**config.mk**
```make
export PLATFORM = asap7
export DESIGN_NAME = axi_stream_ready_gen
export DESIGN_NICKNAME = d
export VERILOG_FILES = /design/src/rtl/axi_stream_vid_pkg.sv /design/src/rtl/axi_stream_ready_gen.sv
export SDC_FILE = /design/constraint.sdc
export NUM_CORES = 1
export LEC_CHECK = 0
export BUFFER_PORTS_ARGS = -buffer_cell BUFx2_ASAP7_75t_R
export CAP_MARGIN = 10
export CORE_MARGIN = 1.5
export CORE_UTILIZATION = 40
export CORNER = BC
export DETAILED_ROUTE_END_ITERATION = 10
export PLACE_DENSITY_LB_ADDON = 0.08
export SLEW_MARGIN = 10
export SYNTH_ARGS = -nofsm -noshare
export SYNTH_HDL_FRONTEND = slang
export SYNTH_SLANG_ARGS = --single-unit
```
**constraint.sdc**
```tcl
# times in ps, capacitances in fF
create_clock -name clk -period 88 [get_ports clk]
set_input_delay 8.8 -clock clk [delete_from_list [all_inputs] [get_ports clk]]
set_output_delay 8.8 -clock clk [all_outputs]
set_load 5 [all_outputs]
```
**src/rtl/axi_stream_vid_pkg.sv**
```systemverilog
// Shared types and TDATA field layout for the video test-pattern stream
// and its downstream frame checker.
package axi_stream_vid_pkg;

    localparam int unsigned DIM_W       = 11;
    localparam int unsigned FLD_W       = 8;
    localparam int unsigned TD_LINE_LSB = 0;
    localparam int unsigned TD_PIX_LSB  = 8;
    localparam int unsigned TD_FRM_LSB  = 16;

    typedef enum logic [1:0] {
        IDLE     = 2'd0,
        WAIT_SOF = 2'd1,
        IN_FRAME = 2'd2
    } chk_state_e;

    typedef enum logic [1:0] {
        RDY_ALWAYS = 2'd0,
        RDY_3OF4   = 2'd1,
        RDY_LFSR   = 2'd2,
        RDY_NEVER  = 2'd3
    } tready_mode_e;

    // Saturating increment for pixel/line geometry counters.
    function automatic logic [DIM_W-1:0] dim_sat_inc(input logic [DIM_W-1:0] v);
        return (v == {DIM_W{1'b1}}) ? v : v + DIM_W'(1);
    endfunction

endpackage

```
**src/rtl/axi_stream_ready_gen.sv**
```systemverilog
// Registered TREADY pattern generator: always, 3-of-4, LFSR-random or never.
module axi_stream_ready_gen
    import axi_stream_vid_pkg::*;
#(
    parameter logic [15:0] LFSR_SEED = 16'hACE1
) (
    input  logic       clk,
    input  logic       rst_n,
    input  logic [1:0] mode_i,
    input  logic       active_i,
    output logic       tready_o
);

    logic [1:0]   phase_q, phase_d;
    logic [15:0]  lfsr_q, lfsr_d;
    logic         tready_q, tready_d;
    logic         fb_c;
    logic         rdy_c;
    tready_mode_e mode_c;

    always_comb begin
        mode_c   = tready_mode_e'(mode_i);
        phase_d  = phase_q + 2'd1;
        // Fibonacci taps 16,14,13,11
        fb_c     = lfsr_q[15] ^ lfsr_q[13] ^ lfsr_q[12] ^ lfsr_q[10];
        lfsr_d   = {lfsr_q[14:0], fb_c};
        rdy_c    = 1'b0;
        case (mode_c)
            RDY_ALWAYS: rdy_c = 1'b1;
            RDY_3OF4:   rdy_c = (phase_q != 2'd3);
            RDY_LFSR:   rdy_c = lfsr_q[0];
            RDY_NEVER:  rdy_c = 1'b0;
            default:    rdy_c = 1'b0;
        endcase
        tready_d = active_i & rdy_c;
    end

    always_ff @(posedge clk or negedge rst_n) begin
        if (!rst_n) begin
            phase_q  <= 2'd0;
            lfsr_q   <= LFSR_SEED;
            tready_q <= 1'b0;
        end else begin
            phase_q  <= phase_d;
            lfsr_q   <= lfsr_d;
            tready_q <= tready_d;
        end
    end

    assign tready_o = tready_q;

endmodule

```
# == Word level (Yosys, flattened, before mapping) ==
# Index checks and enable logic that the tools add are counted.
# word_totals
reg_bits,19
in_bits,5
output_inout_bits,1
wordCells,14
# classes
n_addsub,1
n_eq_ne,4
mux,1
bitwise_logic,4
reduce_logical,1
# op_table
op,count
"== test 2 bit, second input constant",2
one-hot mux 1 bit (4 select lines),1
bitwise XOR 1 bit,3
"adder 2 x 1 -> 2 bit, second input constant",1
"== test 2 x 1 -> 1 bit, second input constant",1
logical NOT 2 bit,1
"!= test 2 bit, second input constant",1
AND 1 bit,1

# == Depth between registers and ports, before layout ==
# Gate-level depths: netlist (run 1).
# logic_depth
word_depth,3
ltp_mapped,2
depth_no_buf,2

# == Least setup slack after synthesis (run 1) ==
# No wires, ideal clock.
# synth_timing
path_type,reg-to-reg
startpoint,register lfsr_q[10]
endpoint,register lfsr_q[0]
setup_time_ps,15.2
arrival_time_ps,80.4
required_ps,72.8
slack_ps,-7.6
path_stages_with_launch,3
path_buffers,0
period_less_slack_ps,95.6
cell_sequence,DFFASRHQNx1 XOR2x1 XNOR2x1
# synth_between
elab_chain_len,1
# synth_lines
element,line_no,rtl
start: declaration,axi_stream_ready_gen.sv:15,"logic [15:0] lfsr_q, lfsr_d;"
start signal: assignment,axi_stream_ready_gen.sv:45,lfsr_q <= lfsr_d;
bitwise XOR 1 bit,axi_stream_ready_gen.sv:25,fb_c = lfsr_q[15] ^ lfsr_q[13] ^ lfsr_q[12] ^ lfsr_q[10];
via fb_c,axi_stream_ready_gen.sv:17,logic fb_c;
# The timed path passes the listed nets, and every way through them passes these cells.

# == Worst setup path after layout (run 1) ==
# layout_timing
startpoint,"register tready_q, in the netlist tready_o"
endpoint,output port tready_o
# layout_rtl
element,line_no,rtl
start: declaration,axi_stream_ready_gen.sv:16,"logic tready_q, tready_d;"
start signal: assignment,axi_stream_ready_gen.sv:46,tready_q <= tready_d;
end: declaration,axi_stream_ready_gen.sv:11,output logic tready_o
# No word-level cell between the ends.

==> results of run 1 <==
==> repair_timing <==
action / CTS / global route
setup endpoints to repair: 3 / 4
resized for setup: 1 / 0
hold buffers: 6 / 0
setup buffers: 2 / 1
endpoints found under the hold margin: 15 / 0
==> critical path: stages, from the launching register on <==
cell and delay, ps:
DFFASRHQNx1 41, INVx1 7, BUFx3 16
==> sequential cells by signal (all words and copies together) (netlist names) <==
register  flops
tready_o      1
lfsr_q       16
phase_q       2
==> metrics by stage <==
stage	total power, mW	cell area (µm²)	setup slack, ps
5_1_grt	0.389	12.2	-24.7
2_1_floorplan	0.201	9.78	-7.26
4_1_cts	0.373	12.1	-19.9
3_3_place_gp	0.215	11.2	-8.31
6_report	0.368	12.2	-19.0
3_5_place_dp	0.215	11.2	-9.75
==> power breakdown <==
group	switching, mW	internal, mW
clock	0.0921	0.0608
sequential	0.000250	0.185
combinational	0.0191	0.0113
total	0.111	0.257
==> routing by layer <==
| layer | track usage, % | wire [µm] | up-vias |
|---|---|---|---|
| M1 | - | - | 167 |
| M2 | 5.64 | 43 | 259 |
| M3 | 4.51 | 47 | 12 |
| M4 | 1.47 | 6 | 7 |
| M5 | 1.71 | 7 | 0 |
| M6 | 0 | 0 | 0 |
| M7 | 0 | 0 | - |
==> worst paths after layout <==
kind                       slack, ps            startpoint                   end  cells past startpoint
max                              -19    tready_o$_DFF_PN0_              tready_o                      2
min                                2                 rst_n   lfsr_q[1]$_DFF_PN0_                      4
max reg2reg                      -12  lfsr_q[13]$_DFF_PN1_   lfsr_q[0]$_DFF_PN1_                      2
min reg2reg                       30   lfsr_q[2]$_DFF_PN0_   lfsr_q[3]$_DFF_PN0_                      1
max in group asynchronous         41                 rst_n  lfsr_q[15]$_DFF_PN1_                      4
min in group clk                   8              active_i    tready_o$_DFF_PN0_                      3
==> cells by family after synthesis <==
group	synth area share [%]
AOI/OAI and AO/OA	2.59
xor gates and xnor gates	7.62
buffers and inverters	8.27
DFF	80.1
other	0.486
and+or+nand+nor	0.972
==> cells in the final DEF (no fill, tap or decap) <==
master / instances
OR2x2: 1
XNOR2x1: 2
BUFx2: 14
DFFASRHQNx1: 19
INVx1: 17
TIEHIx1: 19
OA211x2: 1
OAI21x1: 1
BUFx3: 5
XOR2x1: 1
XOR2x2: 1
==> layout make-up <==
class / count / area, µm²
Fill cell: 124 / 9.33
Sequential cell: 19 / 7.20
Timing Repair Buffer: 15 / 1.17
Multi-Input combinational cell: 7 / 1.01
Tap cell: 34 / 0.991
Tie cell: 19 / 0.831
Inverter: 17 / 0.744
Clock buffer: 4 / 0.292
==> qor.txt, run 1 <==
status: finished with violations
failing checks: negative setup slack
Final nets: 87
Die Wd: 7.74 µm
#FFs+latches synth: 19
CTS root buf: BUFx2
Clock Tree Buf Depth: 2
total clock sinks: 19
Worst Setup End Kind: output pin
total number of yosys warnings: 1
PwrDens: 30100 nW/µm²
1st-iter DRT viols: 19
io pins: 6
# rows: 17
actual slew at the worst max-slew pin: 52.8 ps
Layout Utilization: 56.7%
MaxCap Viol Count: 0
dpl hpwl: 73.3 µm
top cells by count, synth: DFFASRHQNx1 (19), INVx1 (17), XNOR2x1 (2)
routability congestion estimate from global placement: 0.478
clk slew on worst S/H paths: 22 ps
Skew-Pair Late Insertion Delay: 33 ps
Synth cell types: 9
drt total wl: 103 µm
TNS Setup: -37.4 ps
vias in the first global route: 439
clock period minus worst slack: 107 ps
Num CTS Buffers: 3
Avg Inst Size Synth: 0.204 µm²
Synth Instances: 44
overall routing resource usage: 2.67%
Post-synth ARST share: 100%
Max VDD drop: 0.00917 V
vias: 445
RSZ-0062 raised after global routing: yes
worst path required time: 79 ps
CP max FO: 1
Slew Viols, Final: 0
Final ANT Viol Nets: 0
die height: 7.74 µm
Area contributors post-synth: DFFASRHQNx1 (80%), INVx1 (8.3%), XNOR2x1 (3.9%)
slew margin rel.: 83.5%
GRT overflow: 0
Final period util: 122%
sequential fraction of the synthesis area: 80.1%
Final setup viols: 3
Pleak: 4.14 nW
hold slack: 1.91 ps
most common cell in the netlist: DFFASRHQNx1
share of the synthesized area in the top cell type: 80.1%
CORE AREA: 21.6 µm²
first-pass GRT wire length: 191 µm
drt wl/cell: 0.896 µm
Inst Count DP: 102
Final Non-Filler Cells: 115
TritonCTS clock tree: done
number of H-tree levels: 1
Initial Util: 41.7%
largest net degree at the start of global routing: 15
Most used DFF post-synth: DFFASRHQNx1
DRC Markers: 0
PortBufs: 5
area grow syn2layout: 36.0%
crit start category: flip-flop
Clock Skew: 2.21 ps
Initial DRT Pass Iterations: 2
WS Path Type: flip-flop to output pin
Worst Hold Class: input port to async pin
Post-Syn Area: 9.00 µm²
Die Area: 59.9 µm²
Via density: 3.87
Fin. Hold Viols: 0
Data arrival, critical path: 98 ps
Max Fclk: 9350 MHz
layout cell share with drive strength beyond 1: 27.2%
Yosys top cell by area: DFFASRHQNx1
fin worst setup slack: -19.0 ps
diodes inserted: 0
Power figures use the tool's default switching activity.
==> run 2: changes to the inputs <==
==> constraint.sdc (replaced) <==
# times in ps, capacitances in fF
create_clock -name clk -period 88 [get_ports clk]
set_input_delay 13.2 -clock clk [delete_from_list [all_inputs] [get_ports clk]]
set_output_delay 13.2 -clock clk [all_outputs]
set_load 5 [all_outputs]
==> run 2 against run 1 <==
The run still ends with negative setup slack unresolved. Critical path type unchanged. Non-clock buffer count down 2. Critical endpoint unchanged. Register-to-register slack barely moved. Sequential share of layout area increased by 0.71 points. First-iteration DRC count increased by 16%. Largest power group unchanged. Highest routed layer unchanged. Sequential cell count unchanged. Worst hold slack improved by 2.0 ps. Sequential power hardly changed. Die area stayed put. Clock power hardly changed. Count of clock-buffer cells in the layout did not move.
==> qor.txt, run 2 (synthesis gave the netlist of run 1 again) <==
Skew-Pair Late Insertion Delay: 32 ps (about the same)
Final period util: 127% (+5.1 points)
Data arrival, critical path: 98 ps (about the same)
1st-iter DRT viols: 22 (+3)
status: finished with violations
largest net degree at the start of global routing: 11 (-4)
routability congestion estimate from global placement: 0.478 (unchanged)
Biggest register: lfsr_q
Clock Skew: 2.17 ps (-0.0425 ps)
DRC Markers: 0 (unchanged)
number of H-tree levels: 1 (unchanged)
slew margin rel.: 87.3% (+3.8 points)
Final nets: 85 (-2.3%)
Max Fclk: 8980 MHz (-4.0%)
overall routing resource usage: 2.71% (+0.036 points)
actual slew at the worst max-slew pin: 40.7 ps (-12.1 ps)
RSZ-0062 raised after global routing: yes
TritonCTS clock tree: done
worst path required time: 75 ps (-4 ps)
Fin. Hold Viols: 0 (unchanged)
Pleak: 4.06 nW (-2.1%)
clock period minus worst slack: 111 ps (+4.45 ps)
Final ANT Viol Nets: 0 (unchanged)
vias in the first global route: 426 (-3.0%)
Largest register FFs: 16 (unchanged)
Via density: 3.88 (+0.17%)
clk slew on worst S/H paths: 22 ps (about the same)
Cell Chain, Critical Path: INVx1 > BUFx3
CORE AREA: 21.6 µm² (unchanged)
drt total wl: 105 µm (+1.9%)
Die Wd: 7.74 µm (unchanged)
Worst Hold Class: input port to flip-flop
pre-CTS setup slack: -9.75 ps (unchanged)
reg-to-reg slack, setup: -12 ps (about the same)
CP max stage delay: 41 ps (about the same)
layout cell share with drive strength beyond 1: 25.3% (-1.8 points)
PortBufs: 5 (unchanged)
die height: 7.74 µm (unchanged)
vias: 438 (-1.6%)
GRT overflow: 0 (unchanged)
Layout Utilization: 56.1% (-0.68 points)
fin worst setup slack: -23.4 ps (-4.45 ps)
diodes inserted: 0 (unchanged)
# rows: 17 (unchanged)
area grow syn2layout: 34.4%
PwrDens: 30300 nW/µm² (+0.66%)
Initial DRT Pass Iterations: 2 (unchanged)
WS Path Type: flip-flop to output pin
most frequent cells in the layout: DFFASRHQNx1 (19), TIEHIx1 (19), INVx1 (17)
crit start category: flip-flop
Worst Setup End Kind: output pin
io pins: 6 (unchanged)
failing checks: negative setup slack
M4 wire length: 5 µm (-17%)
CP max-delay cell: DFFASRHQNx1
first-pass GRT wire length: 192 µm (+0.52%)
M3 routed WL: 48 µm (+2.1%)
Final Non-Filler Cells: 113 (-1.7%)
Die Area: 59.9 µm² (unchanged)
Clock Tree Buf Depth: 2 (unchanged)
wl on M2: 42 µm (-2.3%)
dpl hpwl: 73.3 µm (unchanged)
MaxCap Viol Count: 0 (unchanged)
Num CTS Buffers: 3 (unchanged)
CP max FO: 1 (unchanged)
CTS root buf: BUFx2
Initial Util: 41.7% (unchanged)
Slew Viols, Final: 0 (unchanged)
total clock sinks: 19 (unchanged)
Inst Count DP: 102 (unchanged)
drt wl/cell: 0.929 µm (+3.7%)
Final setup viols: 3 (unchanged)
Max VDD drop: 0.00914 V (-0.36%)
Design Power: 0.366 mW (-0.54%)
run 2: cell types whose count changed in the layout (fill, tap and decap cells not counted), sizes merged:
cell	change
BUF	-2
run 2: report_power, final:
part | internal (mW) | leakage [nW] | switching, mW | total (mW)
registers | 0.185 | 1.94 | 0.000253 | 0.185
clock network | 0.0608 | 0.174 | 0.0919 | 0.153
logic | 0.00978 | 1.94 | 0.0188 | 0.0286
run 2: path summary, 6_finish.rpt:
kind,depth (start not counted),from,end
max,2,tready_o$_DFF_PN0_,tready_o
max in group asynchronous,4,rst_n,phase_q[1]$_DFF_PN0_
max reg2reg,2,lfsr_q[13]$_DFF_PN1_,lfsr_q[0]$_DFF_PN1_
min,3,mode_i[1],tready_o$_DFF_PN0_
min reg2reg,1,lfsr_q[2]$_DFF_PN0_,lfsr_q[3]$_DFF_PN0_
min in group asynchronous,3,rst_n,lfsr_q[5]$_DFF_PN1_
run 2: area by class of cell:
cell class                 instances  area [µm²]
clock buffer                       4       0.292
fill                             121        9.48
inverter                          17       0.744
multi-input combinational          7        1.01
sequential                        19        7.20
tap                               34       0.991
tie                               19       0.831
timing repair buffer              13        1.02
run 2: worst max-delay path, delay by kind of cell (launching register included):
kind | cells | cell delay (ps)
buf+inv | 2 | 24
flops | 1 | 41
run 2: what timing repair did:
action                                 in CTS  in global routing
endpoints found under the hold margin      14                  1
hold buffers                                3                  1
setup endpoints to repair                   3                  4
setup buffers                               2                  1
resized for setup                           1                  0
run 2: per-stage QoR:
stage / hold WS [ps] / cell area [µm²] / setup TNS (ps)
finish: 3.91 / 12.1 / -41.6
global route: 1.61 / 12.1 / -50.9
CTS: 0.112 / 11.9 / -43.0
detailed placement: 20.6 / 11.2 / -15.0
global placement: 21.0 / 11.2 / -13.0
floorplan: -12.6 / 9.78 / -10.1
run 2: routing by layer:
layer | track usage (%) | share of wire, % | vias to the layer above
M7 | 0 | 0 | -
M6 | 0 | 0 | 0
M5 | 1.71 | 7.6 | 0
M4 | 1.47 | 4.8 | 9
M3 | 4.72 | 46 | 15
M2 | 5.58 | 40 | 251
M1 | - | - | 163
==> run 3: changes to the inputs <==
Settings changed: GPL_TIMING_DRIVEN set to 0.
==> run 3 against run 2 <==
The run still ends with negative setup slack unresolved. Critical endpoint unchanged. Cell area shrank 1.4%. Highest routed layer unchanged. Die area is the same. Count of clock-buffer cells in the layout is the same.
==> qor.txt, run 3 (synthesis gave the netlist of run 1 again) <==
Clock Skew: 2.32 ps (+0.145 ps)
CP max FO: 1 (unchanged)
area grow syn2layout: 32.4%
switch share: 30.8% (+0.52 points)
Final period util: 128% (+1.2 points)
actual slew at the worst max-slew pin: 37.6 ps (-3.15 ps)
first-pass GRT wire length: 171 µm (-11%)
reg-to-reg slack, setup: -11 ps (about the same)
Initial DRT Pass Iterations: 2 (unchanged)
Final setup viols: 3 (unchanged)
Int Power: 0.254 mW (-0.45%)
dpl hpwl: 69.1 µm (-5.7%)
1st-iter DRT viols: 20 (-9.1%)
worst path required time: 75 ps (about the same)
Final nets: 83 (-2.4%)
# rows: 17 (unchanged)
layout cell share with drive strength beyond 1: 23.4% (-1.9 points)
vias: 430 (-1.8%)
Worst Setup End Kind: output pin
Initial Util: 41.7% (unchanged)
status: finished with violations
Via density: 3.87 (about the same)
clock share of power: 42.2% (+0.5 points)
Flop pwr share: 50.3% (-0.2 points)
M4 wire length: 4 µm (-20%)
CP max-delay cell: DFFASRHQNx1
Num CTS Buffers: 3 (unchanged)
Cell Chain, Critical Path: INVx1 > BUFx3
NetSw: 0.113 mW (+2.0%)
GRT overflow: 0 (unchanged)
Clock Tree Buf Depth: 2 (unchanged)
PortBufs: 5 (unchanged)
WS Path Type: flip-flop to output pin
number of H-tree levels: 1 (unchanged)
failing checks: negative setup slack
total clock sinks: 19 (unchanged)
RSZ-0062 raised after global routing: yes
CTS root buf: BUFx2
routability congestion estimate from global placement: 0.484 (+1.2%)
largest net degree at the start of global routing: 12 (+1)
Max VDD drop: 0.00809 V (-12%)
Inst Count DP: 101 (-0.98%)
Final Non-Filler Cells: 111 (-1.8%)
Worst Hold Class: input port to async pin
combinational share of power: 7.5% (-0.3 points)
M3 routed WL: 43 µm (-10%)
fin worst setup slack: -24.5 ps (-1.06 ps)
drt wl/cell: 0.937 µm (+0.83%)
MaxCap Viol Count: 0 (unchanged)
slew margin rel.: 88.3% (+0.99 points)
Pleak: 3.93 nW (-3.0%)
Layout Utilization: 55.2% (-0.81 points)
die height: 7.74 µm (unchanged)
Final ANT Viol Nets: 0 (unchanged)
pre-CTS setup slack: -9.97 ps (-0.219 ps)
Data arrival, critical path: 99 ps (about the same)
crit start category: flip-flop
vias in the first global route: 398 (-6.6%)
TritonCTS clock tree: done
overall routing resource usage: 2.39% (-0.32 points)
wl on M2: 49 µm (+17%)
Die Area: 59.9 µm² (unchanged)
Fin. Hold Viols: 0 (unchanged)
PwrDens: 30800 nW/µm² (+1.8%)
Largest register FFs: 16 (unchanged)
Max Fclk: 8890 MHz (-0.94%)
clk slew on worst S/H paths: 23 ps (about the same)
CORE AREA: 21.6 µm² (unchanged)
DRC Markers: 0 (unchanged)
io pins: 6 (unchanged)
most frequent cells in the layout: DFFASRHQNx1 (19), TIEHIx1 (19), INVx1 (17)
diodes inserted: 0 (unchanged)
Die Wd: 7.74 µm (unchanged)
Slew Viols, Final: 0 (unchanged)
Skew-Pair Late Insertion Delay: 33 ps (about the same)
Biggest register: lfsr_q
FILL cells: 121 (unchanged)
hold slack: 2.76 ps (-1.15 ps)
clock period minus worst slack: 112 ps (+1.06 ps)
drt total wl: 104 µm (-0.95%)
CP max stage delay: 42 ps (about the same)
## run 3: cell types whose count changed in the layout (fill, tap and decap cells not counted), sizes merged
cell,change
BUF,-2
## run 3: worst paths after layout
path	start	end	cells past startpoint
worst max-delay path	tready_o$_DFF_PN0_	tready_o	2
worst min-delay path	rst_n	lfsr_q[0]$_DFF_PN1_	3
worst max register to register	lfsr_q[13]$_DFF_PN1_	lfsr_q[0]$_DFF_PN1_	2
worst min register to register	lfsr_q[14]$_DFF_PN0_	lfsr_q[15]$_DFF_PN1_	1
max in group asynchronous	rst_n	phase_q[1]$_DFF_PN0_	4
min in group clk	mode_i[0]	tready_o$_DFF_PN0_	3
## run 3: through the flow
step	total power, mW	area (µm²)	setup TNS (ps)
2_1_floorplan	0.201	9.78	-10.1
4_1_cts	0.371	11.8	-43.3
3_5_place_dp	0.214	11.1	-14.9
3_3_place_gp	0.214	11.1	-14.1
6_report	0.367	11.9	-42.0
5_1_grt	0.383	11.9	-51.4
## run 3: power by group through the flow
stage | combinational [mW] | clock (mW) | sequential [mW]
after floorplan | 0.0103 | 0 | 0.191
after global placement | 0.0228 | 0 | 0.191
after detailed placement | 0.0230 | 0 | 0.191
after CTS | 0.0266 | 0.159 | 0.185
after global routing | 0.0293 | 0.169 | 0.185
final | 0.0274 | 0.155 | 0.185
## run 3: repair_timing
item                       CTS  global route
hold buffers                 3             1
setup endpoints to repair    3             4
setup buffers                2             0
pin swaps                    2             1
resized for setup            1             0
hold endpoints to repair    19             1
## run 3: layout make-up
type	count	area [µm²]	area share, %
Clock buffer	4	0.292	2.45
Multi-Input combinational cell	7	1.01	8.45
Inverter	17	0.744	6.24
Timing Repair Buffer	11	0.846	7.10
Sequential cell	19	7.20	60.5
Tie cell	19	0.831	6.98
Tap cell	34	0.991	8.32
## run 3: critical path, delay by kind of cell, from the launching register on
kind	cells	cell delay, ps
buffers and inverters	2	24
DFF	1	42
## run 3: per-layer routing
| metal | share of wire [%] | vias to the layer above | global-route usage, % |
|---|---|---|---|
| M7 | 0 | - | 0 |
| M6 | 0 | 0 | 0 |
| M5 | 6.7 | 0 | 1.49 |
| M4 | 3.8 | 7 | 1.26 |
| M3 | 41 | 10 | 3.50 |
| M2 | 47 | 255 | 5.78 |
| M1 | - | 158 | - |
